`config.mk`:
```
export PLATFORM = ihp-sg13g2
export DESIGN_NAME = uart_rx_mv
export DESIGN_NICKNAME = d
export VERILOG_FILES = /design/src/rtl/uart_rx_mv_pkg.sv /design/src/rtl/uart_rx_mv_sampler.sv /design/src/rtl/uart_rx_mv.sv
export SDC_FILE = /design/constraint.sdc
export NUM_CORES = 1
export LEC_CHECK = 0
export BUFFER_PORTS_ARGS = -buffer_cell sg13g2_buf_2
export CAP_MARGIN = 30
export CORE_MARGIN = 22
export CORE_UTILIZATION = 30
export DETAILED_ROUTE_END_ITERATION = 16
export MAX_ROUTING_LAYER = Metal4
export PLACE_DENSITY = 0.55
export SLEW_MARGIN = 25
export SYNTH_ARGS = -nofsm -noshare
export SYNTH_HDL_FRONTEND = slang
export SYNTH_SLANG_ARGS = --single-unit
```
`constraint.sdc`:
```
create_clock -name i_clk -period 1.9 [get_ports i_clk]
set_input_delay 0.19 -clock i_clk [delete_from_list [all_inputs] [get_ports i_clk]]
set_output_delay 0.19 -clock i_clk [all_outputs]
set_load 0.01 [all_outputs]
```
`src/rtl/uart_rx_mv_pkg.sv`:
```
// Shared types and helpers for the majority-vote UART receiver.
// Parity helper is also used by the transmitter's parity option.
package uart_rx_mv_pkg;

  typedef enum logic [2:0] {
    RX_IDLE,
    RX_START,
    RX_DATA,
    RX_PARITY,
    RX_STOP
  } rx_state_t;

  localparam int unsigned MAX_DATA = 9;

  // Returns the parity bit a transmitter appends: even parity when odd=0.
  function automatic logic parity_calc(input logic [MAX_DATA-1:0] data, input logic odd);
    return (^data) ^ odd;
  endfunction

endpackage

```
`src/rtl/uart_rx_mv_sampler.sv`:
```
// Line front end: 2-flop synchroniser, stick-driven sample history, 3-way vote, fall detect.
// Vote is combinational over the two stored samples plus the one taken on the current stick.
module uart_rx_mv_sampler (
  input  logic i_clk,
  input  logic i_rst,
  input  logic i_stick,
  input  logic i_rx_serial,
  output logic o_vote,
  output logic o_fall
);

  logic       sync1_q, sync1_d;
  logic       sync2_q, sync2_d;
  logic       prev_q,  prev_d;
  logic [1:0] hist_q,  hist_d;
  logic [2:0] window;

  always_comb begin
    sync1_d = i_rx_serial;
    sync2_d = sync1_q;
    prev_d  = sync2_q;
    hist_d  = hist_q;
    if (i_stick) begin
      hist_d = {hist_q[0], sync2_q};
    end
    // window = samples at ticks n-2, n-1, n when consumed on stick n
    window = {hist_q, sync2_q};
  end

  always_ff @(posedge i_clk) begin
    if (i_rst) begin
      sync1_q <= 1'b1;
      sync2_q <= 1'b1;
      prev_q  <= 1'b1;
      hist_q  <= 2'b11;
    end else begin
      sync1_q <= sync1_d;
      sync2_q <= sync2_d;
      prev_q  <= prev_d;
      hist_q  <= hist_d;
    end
  end

  assign o_vote = (window[2] & window[1]) | (window[2] & window[0]) | (window[1] & window[0]);
  assign o_fall = prev_q & ~sync2_q;

endmodule

```
`src/rtl/uart_rx_mv.sv`:
```
// Majority-vote UART receiver: start/data/parity/stop FSM driven by oversample sticks.
// Delivery one clk after the stop-bit vote; a full FIFO turns a good frame into an overrun pulse.
module uart_rx_mv #(
  parameter int SIZE_DATA   = 8,
  parameter int OVER_SAMPLE = 16,
  parameter int MID_SAMPLE  = 8,
  parameter int PARITY_EN   = 0,
  parameter int PARITY_ODD  = 0
) (
  input  logic                 i_clk,
  input  logic                 i_rst,
  input  logic                 i_stick,
  input  logic                 i_rx_en,
  input  logic                 i_fifo_full,
  input  logic                 i_rx_serial,
  output logic [SIZE_DATA-1:0] o_rx_data,
  output logic                 o_rx_done,
  output logic                 o_frame_err,
  output logic                 o_parity_err,
  output logic                 o_overrun,
  output logic                 o_busy
);
  import uart_rx_mv_pkg::*;

  localparam int TW = $clog2(OVER_SAMPLE);
  localparam int BW = $clog2(SIZE_DATA);
  localparam logic [TW-1:0] TICK_VOTE = TW'(MID_SAMPLE + 1);
  localparam logic [TW-1:0] TICK_LAST = TW'(OVER_SAMPLE - 1);
  localparam logic [BW-1:0] BIT_LAST  = BW'(SIZE_DATA - 1);

  logic vote, fall, centre;

  rx_state_t            state_q, state_d;
  logic [TW-1:0]        tick_q, tick_d;
  logic [BW-1:0]        bit_q, bit_d;
  logic [SIZE_DATA-1:0] data_q, data_d;
  logic [SIZE_DATA-1:0] rx_data_q, rx_data_d;
  logic                 perr_q, perr_d;
  logic                 done_q, done_d;
  logic                 ferr_q, ferr_d;
  logic                 perr_out_q, perr_out_d;
  logic                 ovr_q, ovr_d;
  logic                 busy_q, busy_d;
  logic [MAX_DATA-1:0]  data_ext;

  uart_rx_mv_sampler u_sampler (
    .i_clk       (i_clk),
    .i_rst       (i_rst),
    .i_stick     (i_stick),
    .i_rx_serial (i_rx_serial),
    .o_vote      (vote),
    .o_fall      (fall)
  );

  always_comb begin
    state_d    = state_q;
    tick_d     = tick_q;
    bit_d      = bit_q;
    data_d     = data_q;
    rx_data_d  = rx_data_q;
    perr_d     = perr_q;
    done_d     = 1'b0;
    ferr_d     = 1'b0;
    perr_out_d = 1'b0;
    ovr_d      = 1'b0;
    centre     = i_stick && (tick_q == TICK_VOTE);
    data_ext   = '0;
    data_ext[SIZE_DATA-1:0] = data_q;

    if (i_stick) begin
      tick_d = (tick_q == TICK_LAST) ? '0 : tick_q + 1'b1;
    end

    case (state_q)
      RX_IDLE: begin
        tick_d = '0;
        bit_d  = '0;
        perr_d = 1'b0;
        if (i_rx_en && fall) begin
          state_d = RX_START;
        end
      end
      RX_START: begin
        if (centre) begin
          state_d = vote ? RX_IDLE : RX_DATA;
        end
      end
      RX_DATA: begin
        if (centre) begin
          data_d = {vote, data_q[SIZE_DATA-1:1]};
          if (bit_q == BIT_LAST) begin
            bit_d   = '0;
            state_d = (PARITY_EN != 0) ? RX_PARITY : RX_STOP;
          end else begin
            bit_d = bit_q + 1'b1;
          end
        end
      end
      RX_PARITY: begin
        if (centre) begin
          perr_d  = parity_calc(data_ext, 1'(PARITY_ODD)) != vote;
          state_d = RX_STOP;
        end
      end
      RX_STOP: begin
        // Leave at the stop centre so the next start edge resynchronises the bit clock.
        if (centre) begin
          state_d = RX_IDLE;
          if (!vote) begin
            ferr_d = 1'b1;
          end else if (perr_q) begin
            perr_out_d = 1'b1;
          end else if (i_fifo_full) begin
            ovr_d = 1'b1;
          end else begin
            rx_data_d = data_q;
            done_d    = 1'b1;
          end
        end
      end
      default: state_d = RX_IDLE;
    endcase

    busy_d = (state_d != RX_IDLE);
  end

  always_ff @(posedge i_clk) begin
    if (i_rst) begin
      state_q    <= RX_IDLE;
      tick_q     <= '0;
      bit_q      <= '0;
      data_q     <= '0;
      rx_data_q  <= '0;
      perr_q     <= 1'b0;
      done_q     <= 1'b0;
      ferr_q     <= 1'b0;
      perr_out_q <= 1'b0;
      ovr_q      <= 1'b0;
      busy_q     <= 1'b0;
    end else begin
      state_q    <= state_d;
      tick_q     <= tick_d;
      bit_q      <= bit_d;
      data_q     <= data_d;
      rx_data_q  <= rx_data_d;
      perr_q     <= perr_d;
      done_q     <= done_d;
      ferr_q     <= ferr_d;
      perr_out_q <= perr_out_d;
      ovr_q      <= ovr_d;
      busy_q     <= busy_d;
    end
  end

  assign o_rx_data    = rx_data_q;
  assign o_rx_done    = done_q;
  assign o_frame_err  = ferr_q;
  assign o_parity_err = perr_out_q;
  assign o_overrun    = ovr_q;
  assign o_busy       = busy_q;

endmodule

```
==> flow_metrics.tcl, run 1 <==
set metrics [dict create \
    outcome "finished clean" \
    grt_max_degree 9 \
    num_vias 1174 \
    num-nets-final 236 \
    path_max_fanout 8 \
    htreeDepth 3 \
    synth_top_area_share_pct 56.3 \
    place.gp.congestion 0.581 \
    grt_pass1_vias 1294 \
    drv_fanout 0 \
    final_cell_mix "37 x dfrbpq_1, 37 x tiehi, 21 x mux2_1" \
    cts_hold_buffers 0 \
    ys.flop_type "dfrbpq_1" \
    hold_violations 0 \
    path_buf_inv 1 \
    cp_top_family "simple AND/OR/NAND/NOR gates" \
    critical_path_class "register to register" \
    start_kind "register" \
    maxCapViolations 0 \
    cts.sinks 37 \
    r2r_slack_ns 0.51 \
    synthCells 164 \
    drt_iter0_markers 55 \
    fin_crit_sh_pct 72.9 \
    finClkSkew_ns 0.00407 \
    metal4_usage_pct 0 \
    cp_common_cell "or3_1" \
    slowest_stage "or3_1" \
    synthXorXnorAreaFrac_pct 4.96 \
    metal2_usage_pct 7.87 \
    relSlewSlack_pct 89.4 \
    fmax_ghz 0.721 \
    cts_made_buffers 9 \
    core_um2 10500 \
    final_area_um2 3780 \
    die_h_um 148 \
    grt_pass1_wl_um 7590 \
    clk_latency_ns 0.23 \
    cts_tree "done" \
    p_leak_uw 0.434 \
    synth_mux_area_share_pct 11.8 \
    diodes 0 \
    placed_area_um2 3630 \
    gr-max-usage-layer "Metal2" \
    ant_nets 0 \
    wl_um 4460 \
    firstDrtPassIters 4 \
    cts-root-buf "buf_4" \
    cp_cell_sequence "nand2_2 > or3_1 > or3_1 > buf_1 > mux2_1 > nor2b_1" \
    crit_arrival_ns 1.48 \
    clkTransAtPathRegs_ns 0.04 \
    yosys-top-cells-area "dfrbpq_1 56%, mux2_1 12%, nor2b_1 5.4%" \
    yosysWarnings 1 \
    route.detailed.wl_per_inst_um 19.3 \
    ys_seq_area_share_pct 56.3 \
    synth-simple-area-share_pct 19.7 \
    cp_slowest_stage_delay_ns 0.25 \
    yosysTopAreaCell "dfrbpq_1" \
    route.metal3.wl_um 2120 \
    wirelength_metal2_um 2240 \
    synth_comb_area_leader "simple AND/OR/NAND/NOR gates" \
    cts_resized 0 \
    powerDensity_nw_per_um2 379 \
    worstPathRequired_ns 2.00 \
    num_tap_cells 0 \
    drv_slew 0 \
    antenna_found_initial 0 \
    io_pins 19 \
    vdd_drop_max_mv 1.95 \
    worst_slew_pin_slew_ns 0.266 \
    ys_ff_latch 37 \
    cts_post_setup_buffers_inserted 0 \
    drc 0 \
    synth-compound-area-share_pct 3.78 \
    place_hpwl_um 3330 \
    fin_tns_setup_ns 0 \
    start_util_pct 30.5 \
    clockBufferDepth 2 \
    area_delta_synth_final_pct 17.5 \
    grt_usage_pct 4.45 \
    endpoint_kind "register" \
    die-area_um2 21800 \
    ys_types 27 \
    synth_area_um2 3220 \
    route.metal4.wl_um 95 \
    die_w_um 148 \
    post-route-util_pct 35.9 \
    final.min_clock_period_ns 1.39 \
    hold_class "primary input to register" \
    port-buffer-count 18 \
    grt-ovfl-total 0 \
    postSynthAreaPerCell_um2 19.6 \
    drive_gt1_share_pct 12.6 \
    row_count 27 \
    rsz0062_at_grt "no" \
    viasPerCell 5.08 \
    metal3_usage_pct 5.24 \
    power.total_uw 1430 \
    setup_viol 0 \
]
cell families (layout without fill, tap and decap cells):
| family | after synthesis | after routing |
|---|---|---|
| xor+xnor | 11 | 11 |
| other cells | 1 | 37 |
| compound gates | 13 | 13 |
| buf+inv | 13 | 44 |
| flops | 37 | 37 |
| simple gates | 68 | 68 |
| mux | 21 | 21 |
Yosys cell counts (all sizes together), types with 4 or more instances:
cell type / instances
a21oi: 8
buf: 7
dfrbpq: 37
inv: 6
mux2: 21
nor2: 13
nor2b: 19
nor3: 8
or2: 8
xnor2: 7
xor2: 4
routing by layer:
layer / vias up / share of wire [%]
Metal1: 677 / -
Metal5: - / 0
Metal4: 0 / 2.1
Metal3: 15 / 48
Metal2: 482 / 50
path summary, 6_finish.rpt:
path	from	to	depth (start not counted)
worst max-delay path	tick_q[0]	data_q[7]	6
worst min-delay path	i_fifo_full	o_rx_done	2
worst max register to register	tick_q[0]	data_q[7]	6
worst min register to register	u_sampler.sync1_q	u_sampler.prev_d	1
layout make-up:
cell class | count | area, um^2
fill | 681 | 6750
sequential | 37 | 1810
multi-input combinational | 113 | 1300
tie | 37 | 269
timing repair buffer | 26 | 221
clock buffer | 9 | 131
inverter | 6 | 32.7
clock inverter | 3 | 16.3
metrics by stage:
step           std cells  hold slack (ns)  setup WS [ns]
2_1_floorplan        200            0.248          0.770
3_3_place_gp         219            0.270          0.479
3_5_place_dp         219            0.269          0.469
4_1_cts              231           0.0779          0.500
5_1_grt              231           0.0638          0.397
6_report             231           0.0957          0.514
power breakdown:
group / switching, uW / internal [uW] / total [uW]
clock network: 175 / 178 / 354
registers: 2.28 / 1040 / 1050
logic: 20.4 / 9.72 / 30.1
total: 198 / 1230 / 1430
sequential cells by signal (all words and copies together) (netlist names):
register           flops
u_sampler.prev_q       1
state_q                3
perr_q                 1
o_busy                 1
o_rx_data              8
bit_q                  3
tick_q                 4
o_parity_err           1
o_rx_done              1
data_q                 8
u_sampler.prev_d       1
o_frame_err            1
u_sampler.hist_q       2
o_overrun              1
u_sampler.sync1_q      1
(Power assumes the default switching activity.)
==> run 2: changes to the inputs <==
--- a/config.mk
+++ b/config.mk
@@ -5,6 +5,7 @@
 export SDC_FILE = /design/constraint.sdc
 export NUM_CORES = 1
 export LEC_CHECK = 0
+export ABC_AREA = 1
 export BUFFER_PORTS_ARGS = -buffer_cell sg13g2_buf_2
 export CAP_MARGIN = 30
 export CORE_MARGIN = 22
==> constraint.sdc (replaced) <==
create_clock -name i_clk -period 1.3 [get_ports i_clk]
set_input_delay 0.13 -clock i_clk [delete_from_list [all_inputs] [get_ports i_clk]]
set_output_delay 0.13 -clock i_clk [all_outputs]
set_load 0.01 [all_outputs]
==> flow_metrics.tcl, run 2 <==
set metrics [dict create \
    outcome "finished clean" \
    grt_pass1_wl_um 7980 \
    cts-root-buf "buf_4" \
    synth_area_um2 3280 \
    grt_usage_pct 4.66 \
    cts_hold_buffers 0 \
    cts_made_buffers 9 \
    clk_latency_ns 0.23 \
    fin_crit_sh_pct 90.0 \
    fillers 719 \
    htreeDepth 3 \
    final_cell_mix "39 x nand2_1, 37 x dfrbpq_1, 37 x tiehi" \
    synth_most_common_cell "nand2_1" \
    yosysTopAreaCell "dfrbpq_1" \
    grt_pass1_vias 1400 \
    port-buffer-count 18 \
    setup_ws_ns 0.130 \
    yosys-top-cells-area "dfrbpq_1 55%, nand2_1 8.6%, nor2_1 5.5%" \
    drt_iter0_markers 18 \
    route.detailed.wl_per_inst_um 16.7 \
    slowest_stage "dfrbpq_1" \
    endpoint_kind "register" \
    ys_types 24 \
    finClkSkew_ns 0.00407 \
    area_delta_synth_final_pct 17.3 \
    num_tap_cells 0 \
    final.min_clock_period_ns 1.17 \
    ys_ff_latch 37 \
    wirelength_metal2_um 2610 \
    drc 0 \
    relSlewSlack_pct 92.3 \
    vdd_drop_max_mv 4.89 \
    fin_tns_setup_ns 0 \
    critical_path_class "register to register" \
    start_kind "register" \
    crit_arrival_ns 1.28 \
    yosys-top-cells-count "39 x nand2_1, 37 x dfrbpq_1, 25 x nor2_1, 24 x inv_1, 18 x a21oi_1" \
    grt-ovfl-total 0 \
    core_um2 10600 \
    synth_top_area_share_pct 55.3 \
    path_depth 9 \
    path_max_fanout 7 \
    layout_commonest_cell "nand2_1" \
    drv_fanout 0 \
    drv_slew 0 \
    r2r_start "tick_q[1]" \
    dp_slack_ns 0.0736 \
    power.total_uw 2100 \
    cp_top_family "simple AND/OR/NAND/NOR gates" \
    clockBufferDepth 2 \
    worst_slew_pin_slew_ns 0.192 \
    firstDrtPassIters 3 \
    num_vias 1327 \
    startpoint "tick_q[1]" \
    clkTransAtPathRegs_ns 0.04 \
    hold_class "primary input to register" \
    wl_um 4650 \
    route.metal4.wl_um 2 \
    row_count 27 \
    num-nets-final 284 \
    cts.sinks 37 \
    route.metal3.wl_um 2040 \
    p_leak_uw 0.431 \
    die-area_um2 22100 \
    die_h_um 149 \
    drive_gt1_share_pct 15.4 \
    cp_cell_sequence "inv_2 > nand2_2 > nor3_2 > inv_4 > nor2b_2 > and2_1 > buf_1 > nor2_1 > nor2_1" \
    start_util_pct 30.8 \
    die_w_um 149 \
    path_buf_inv 3 \
    ys.flop_type "dfrbpq_1" \
    rsz0062_at_grt "no" \
    worstHoldStart "i_rx_serial" \
    ys_seq_area_share_pct 55.3 \
    hold_path_depth 2 \
    place_hpwl_um 3700 \
    place.gp.congestion 0.562 \
    reg2reg_depth 9 \
    postSynthAreaPerCell_um2 15.8 \
    fmax_ghz 0.855 \
    diodes 0 \
    viasPerCell 4.76 \
    antenna_found_initial 0 \
    ant_nets 0 \
    grt_max_degree 9 \
    hold_violations 0 \
    maxCapViolations 0 \
    powerDensity_nw_per_um2 547 \
    cp_common_cell "nor2_1" \
    synthCells 207 \
    worstPathRequired_ns 1.41 \
    yosysWarnings 1 \
    cp_slowest_stage_delay_ns 0.19 \
    setup_viol 0 \
    cts_tree "done" \
    io_pins 19 \
]
[run 2: cell count changes after synthesis, moves of 10 or more]
cell / delta
a21oi_1: +10
nor2_1: +12
mux2_1: -21
o21ai_1: +13
nand2_1: +38
nor2b_1: -17
inv_1: +18
[run 2: kinds of logic (layout without fill, tap and decap cells)]
logic type	after synthesis	in the layout	synth area share (%)
AND/OR/NAND/NOR	91	91	22.6
flip-flops	37	37	55.3
AO/OA/AOI/OAI	36	36	10.3
buffers and inverters	33	69	7.64
XOR/XNOR	9	9	3.98
other	1	37	0.221
[run 2: timing repair]
action                                  in CTS  in global routing
endpoints found under the setup margin       0                  2
resized for setup                            0                  0
setup buffers                                0                  1
[run 2: report_power, final]
group	switching [uW]	total, uW	internal (uW)
Combinational	37.2	53.9	16.7
Sequential	3.00	1540	1530
Clock	254	514	260
[run 2: path summary, 6_finish.rpt]
path | to | slack (ns)
max | o_rx_data[2] | 0.13
min | u_sampler.sync1_q | 0.06
max reg2reg | o_rx_data[2] | 0.13
min reg2reg | u_sampler.prev_d | 0.27
[run 2: worst register-to-register path, stage by stage (launching register included)]
cell	delay, ns
dfrbpq_1	0.19
inv_2	0.04
nand2_2	0.05
nor3_2	0.18
inv_4	0.07
nor2b_2	0.07
and2_1	0.18
buf_1	0.16
nor2_1	0.05
nor2_1	0.06
[run 2: final cells by class]
| cell class | instances | area (um^2) | area share [%] |
|---|---|---|---|
| clock buffers | 9 | 131 | 3.40 |
| clock inverters | 3 | 16.3 | 0.425 |
| tie cells | 37 | 269 | 6.98 |
| inverters | 29 | 171 | 4.44 |
| flip-flops and latches | 37 | 1810 | 47.1 |
| multi-input cells | 136 | 1210 | 31.4 |
| repair buffers | 28 | 238 | 6.18 |
[run 2: metrics by stage]
step | cell area (um^2) | hold WS [ns] | util, % | instances
finish | 3840 | 0.0576 | 36.2 | 279
CTS | 3840 | 0.0465 | 36.1 | 278
floorplan | 3540 | 0.204 | - | 243
global placement | 3690 | 0.258 | 34.7 | 266
global route | 3840 | 0.0430 | 36.2 | 279
detailed placement | 3690 | 0.255 | 34.7 | 266
[run 2: metal layers]
| layer | global-route usage [%] | vias to the layer above | part of all wire (%) |
|---|---|---|---|
| Metal1 | - | 783 | - |
| Metal4 | 0 | 0 | 0.043 |
| Metal3 | 5.22 | 2 | 44 |
| Metal2 | 8.59 | 542 | 56 |
| Metal5 | - | - | 0 |
==> run 3: changes to the inputs <==
--- a/config.mk
+++ b/config.mk
@@ -6,13 +6,13 @@
 export NUM_CORES = 1
 export LEC_CHECK = 0
 export ABC_AREA = 1
-export BUFFER_PORTS_ARGS = -buffer_cell sg13g2_buf_2
 export CAP_MARGIN = 30
 export CORE_MARGIN = 22
 export CORE_UTILIZATION = 30
 export DETAILED_ROUTE_END_ITERATION = 16
+export DONT_BUFFER_PORTS = 1
 export MAX_ROUTING_LAYER = Metal4
-export PLACE_DENSITY = 0.55
+export PLACE_DENSITY = 0.53
 export SLEW_MARGIN = 25
 export SYNTH_ARGS = -nofsm -noshare
 export SYNTH_HDL_FRONTEND = slang
==> flow_metrics.tcl, run 3 (synthesis gave the netlist of run 2 again) <==
set metrics [dict create \
    power_frac_seq_pct 72.8 \
    io_pins 19 \
    drive_gt1_share_pct 10.2 \
    route.detailed.wl_per_inst_um 18.2 \
    final_cell_mix "39 x nand2_1, 37 x dfrbpq_1, 37 x tiehi" \
    cts_post_setup_buffers_inserted 0 \
    row_count 27 \
    worstPathRequired_ns 1.41 \
    setup_viol 0 \
    cts.sinks 37 \
    stdcell_count 264 \
    die_w_um 149 \
    drt_iter0_markers 31 \
    relSlewSlack_pct 93.1 \
    cts_tree "done" \
    die_h_um 149 \
    powerDensity_nw_per_um2 561 \
    drv_slew 0 \
    ant_nets 0 \
    drv_fanout 0 \
    place_hpwl_um 3750 \
    worst_slew_pin_slew_ns 0.173 \
    vdd_drop_max_mv 3.67 \
    start_util_pct 30.8 \
    fmax_ghz 0.862 \
    cts_made_buffers 9 \
    die-area_um2 22100 \
    hold_violations 0 \
    firstDrtPassIters 4 \
    p_comb_share_pct 2.5 \
    clockBufferDepth 2 \
    start_kind "register" \
    port-buffer-count 0 \
    outcome "finished clean" \
    grt-ovfl-total 0 \
    path_max_fanout 7 \
    wl_um 4810 \
    layout_commonest_cell "nand2_1" \
    hold_class "primary input to register" \
    clkTransAtPathRegs_ns 0.04 \
    clk_latency_ns 0.23 \
    cts-root-buf "buf_4" \
    placed_cells 247 \
    num-nets-final 269 \
    endpoint_kind "register" \
    grt_pass1_vias 1439 \
    antenna_found_initial 0 \
    p_int_uw 1810 \
    rsz0062_at_grt "no" \
    core_um2 10600 \
    grt_pass1_wl_um 8010 \
    clockPowerShare_pct 24.6 \
    final_area_um2 3760 \
    drc 0 \
    final.min_clock_period_ns 1.16 \
    viasPerCell 5.02 \
    crit_arrival_ns 1.27 \
    finClkSkew_ns 0.00491 \
    diodes 0 \
    area_delta_synth_final_pct 14.6 \
    htreeDepth 3 \
    fin_tns_setup_ns 0 \
    place.gp.congestion 0.563 \
    critical_path_class "register to register" \
    grt_max_degree 9 \
    power.total_uw 2110 \
    dp_slack_ns 0.120 \
    maxCapViolations 0 \
    placed_area_um2 3530 \
    num_tap_cells 0 \
    p_leak_uw 0.439 \
    p_sw_uw 297 \
    fillers 699 \
    setup_ws_ns 0.140 \
    grt_usage_pct 4.77 \
    swShare_pct 14.1 \
    fin_crit_sh_pct 89.2 \
    num_vias 1326 \
]
## run 3: cell count changes in the layout (fill, tap and decap cells not counted), sizes merged
cell	change
buf	-20
dlygate4sd3	+5
## run 3: through the flow
step	util, %	hold slack (ns)
6_report	35.3	0.0245
3_5_place_dp	33.2	0.211
3_3_place_gp	33.2	0.208
5_1_grt	35.3	0.00202
2_1_floorplan	-	0.204
4_1_cts	35.2	0.00395
## run 3: per-layer routing
layer / global-route usage (%) / vias to the layer above / wire length, um
Metal5: - / - / 0
Metal4: 0 / 0 / 33
Metal3: 5.56 / 10 / 2190
Metal2: 8.50 / 554 / 2580
Metal1: - / 762 / -
## run 3: area by class of cell
type	count	area (um^2)	share of cell area, %
multi-input combinational	136	1210	32.2
clock buffer	9	131	3.48
tie	37	269	7.15
timing repair buffer	13	149	3.96
inverter	29	171	4.54
clock inverter	3	16.3	0.435
sequential	37	1810	48.2
## run 3: path summary, 6_finish.rpt
check / start / endpoint / slack, ns / cells after the start
setup reg to reg: u_sampler.prev_d / o_rx_data[5] / 0.14 / 9
hold reg to reg: u_sampler.sync1_q / u_sampler.prev_d / 0.27 / 1
setup / recovery: u_sampler.prev_d / o_rx_data[5] / 0.14 / 9
hold / removal: i_stick / tick_q[0] / 0.02 / 2
## run 3: timing repair
item | 4_1_cts | 5_1_grt
setup endpoints to repair | 0 | 3
hold endpoints to repair | 4 | 1
resized for setup | 0 | 1
hold buffers | 4 | 1
## run 3: critical path, cell delays in order (launching register included)
cell      delay (ns)
dfrbpq_1        0.21
inv_2           0.05
nand2_1         0.03
nor2b_2         0.14
inv_2           0.08
nor3_2          0.11
and2_2          0.17
buf_1           0.15
nor2_1          0.06
nor2_1          0.06
## run 3: power groups by stage
stage	clock (uW)	sequential, uW	combinational (uW)
after floorplan	0	1550	38.2
after global placement	0	1550	42.8
after detailed placement	0	1550	42.9
after CTS	542	1540	51.1
after global routing	594	1530	62.4
final	520	1540	53.7
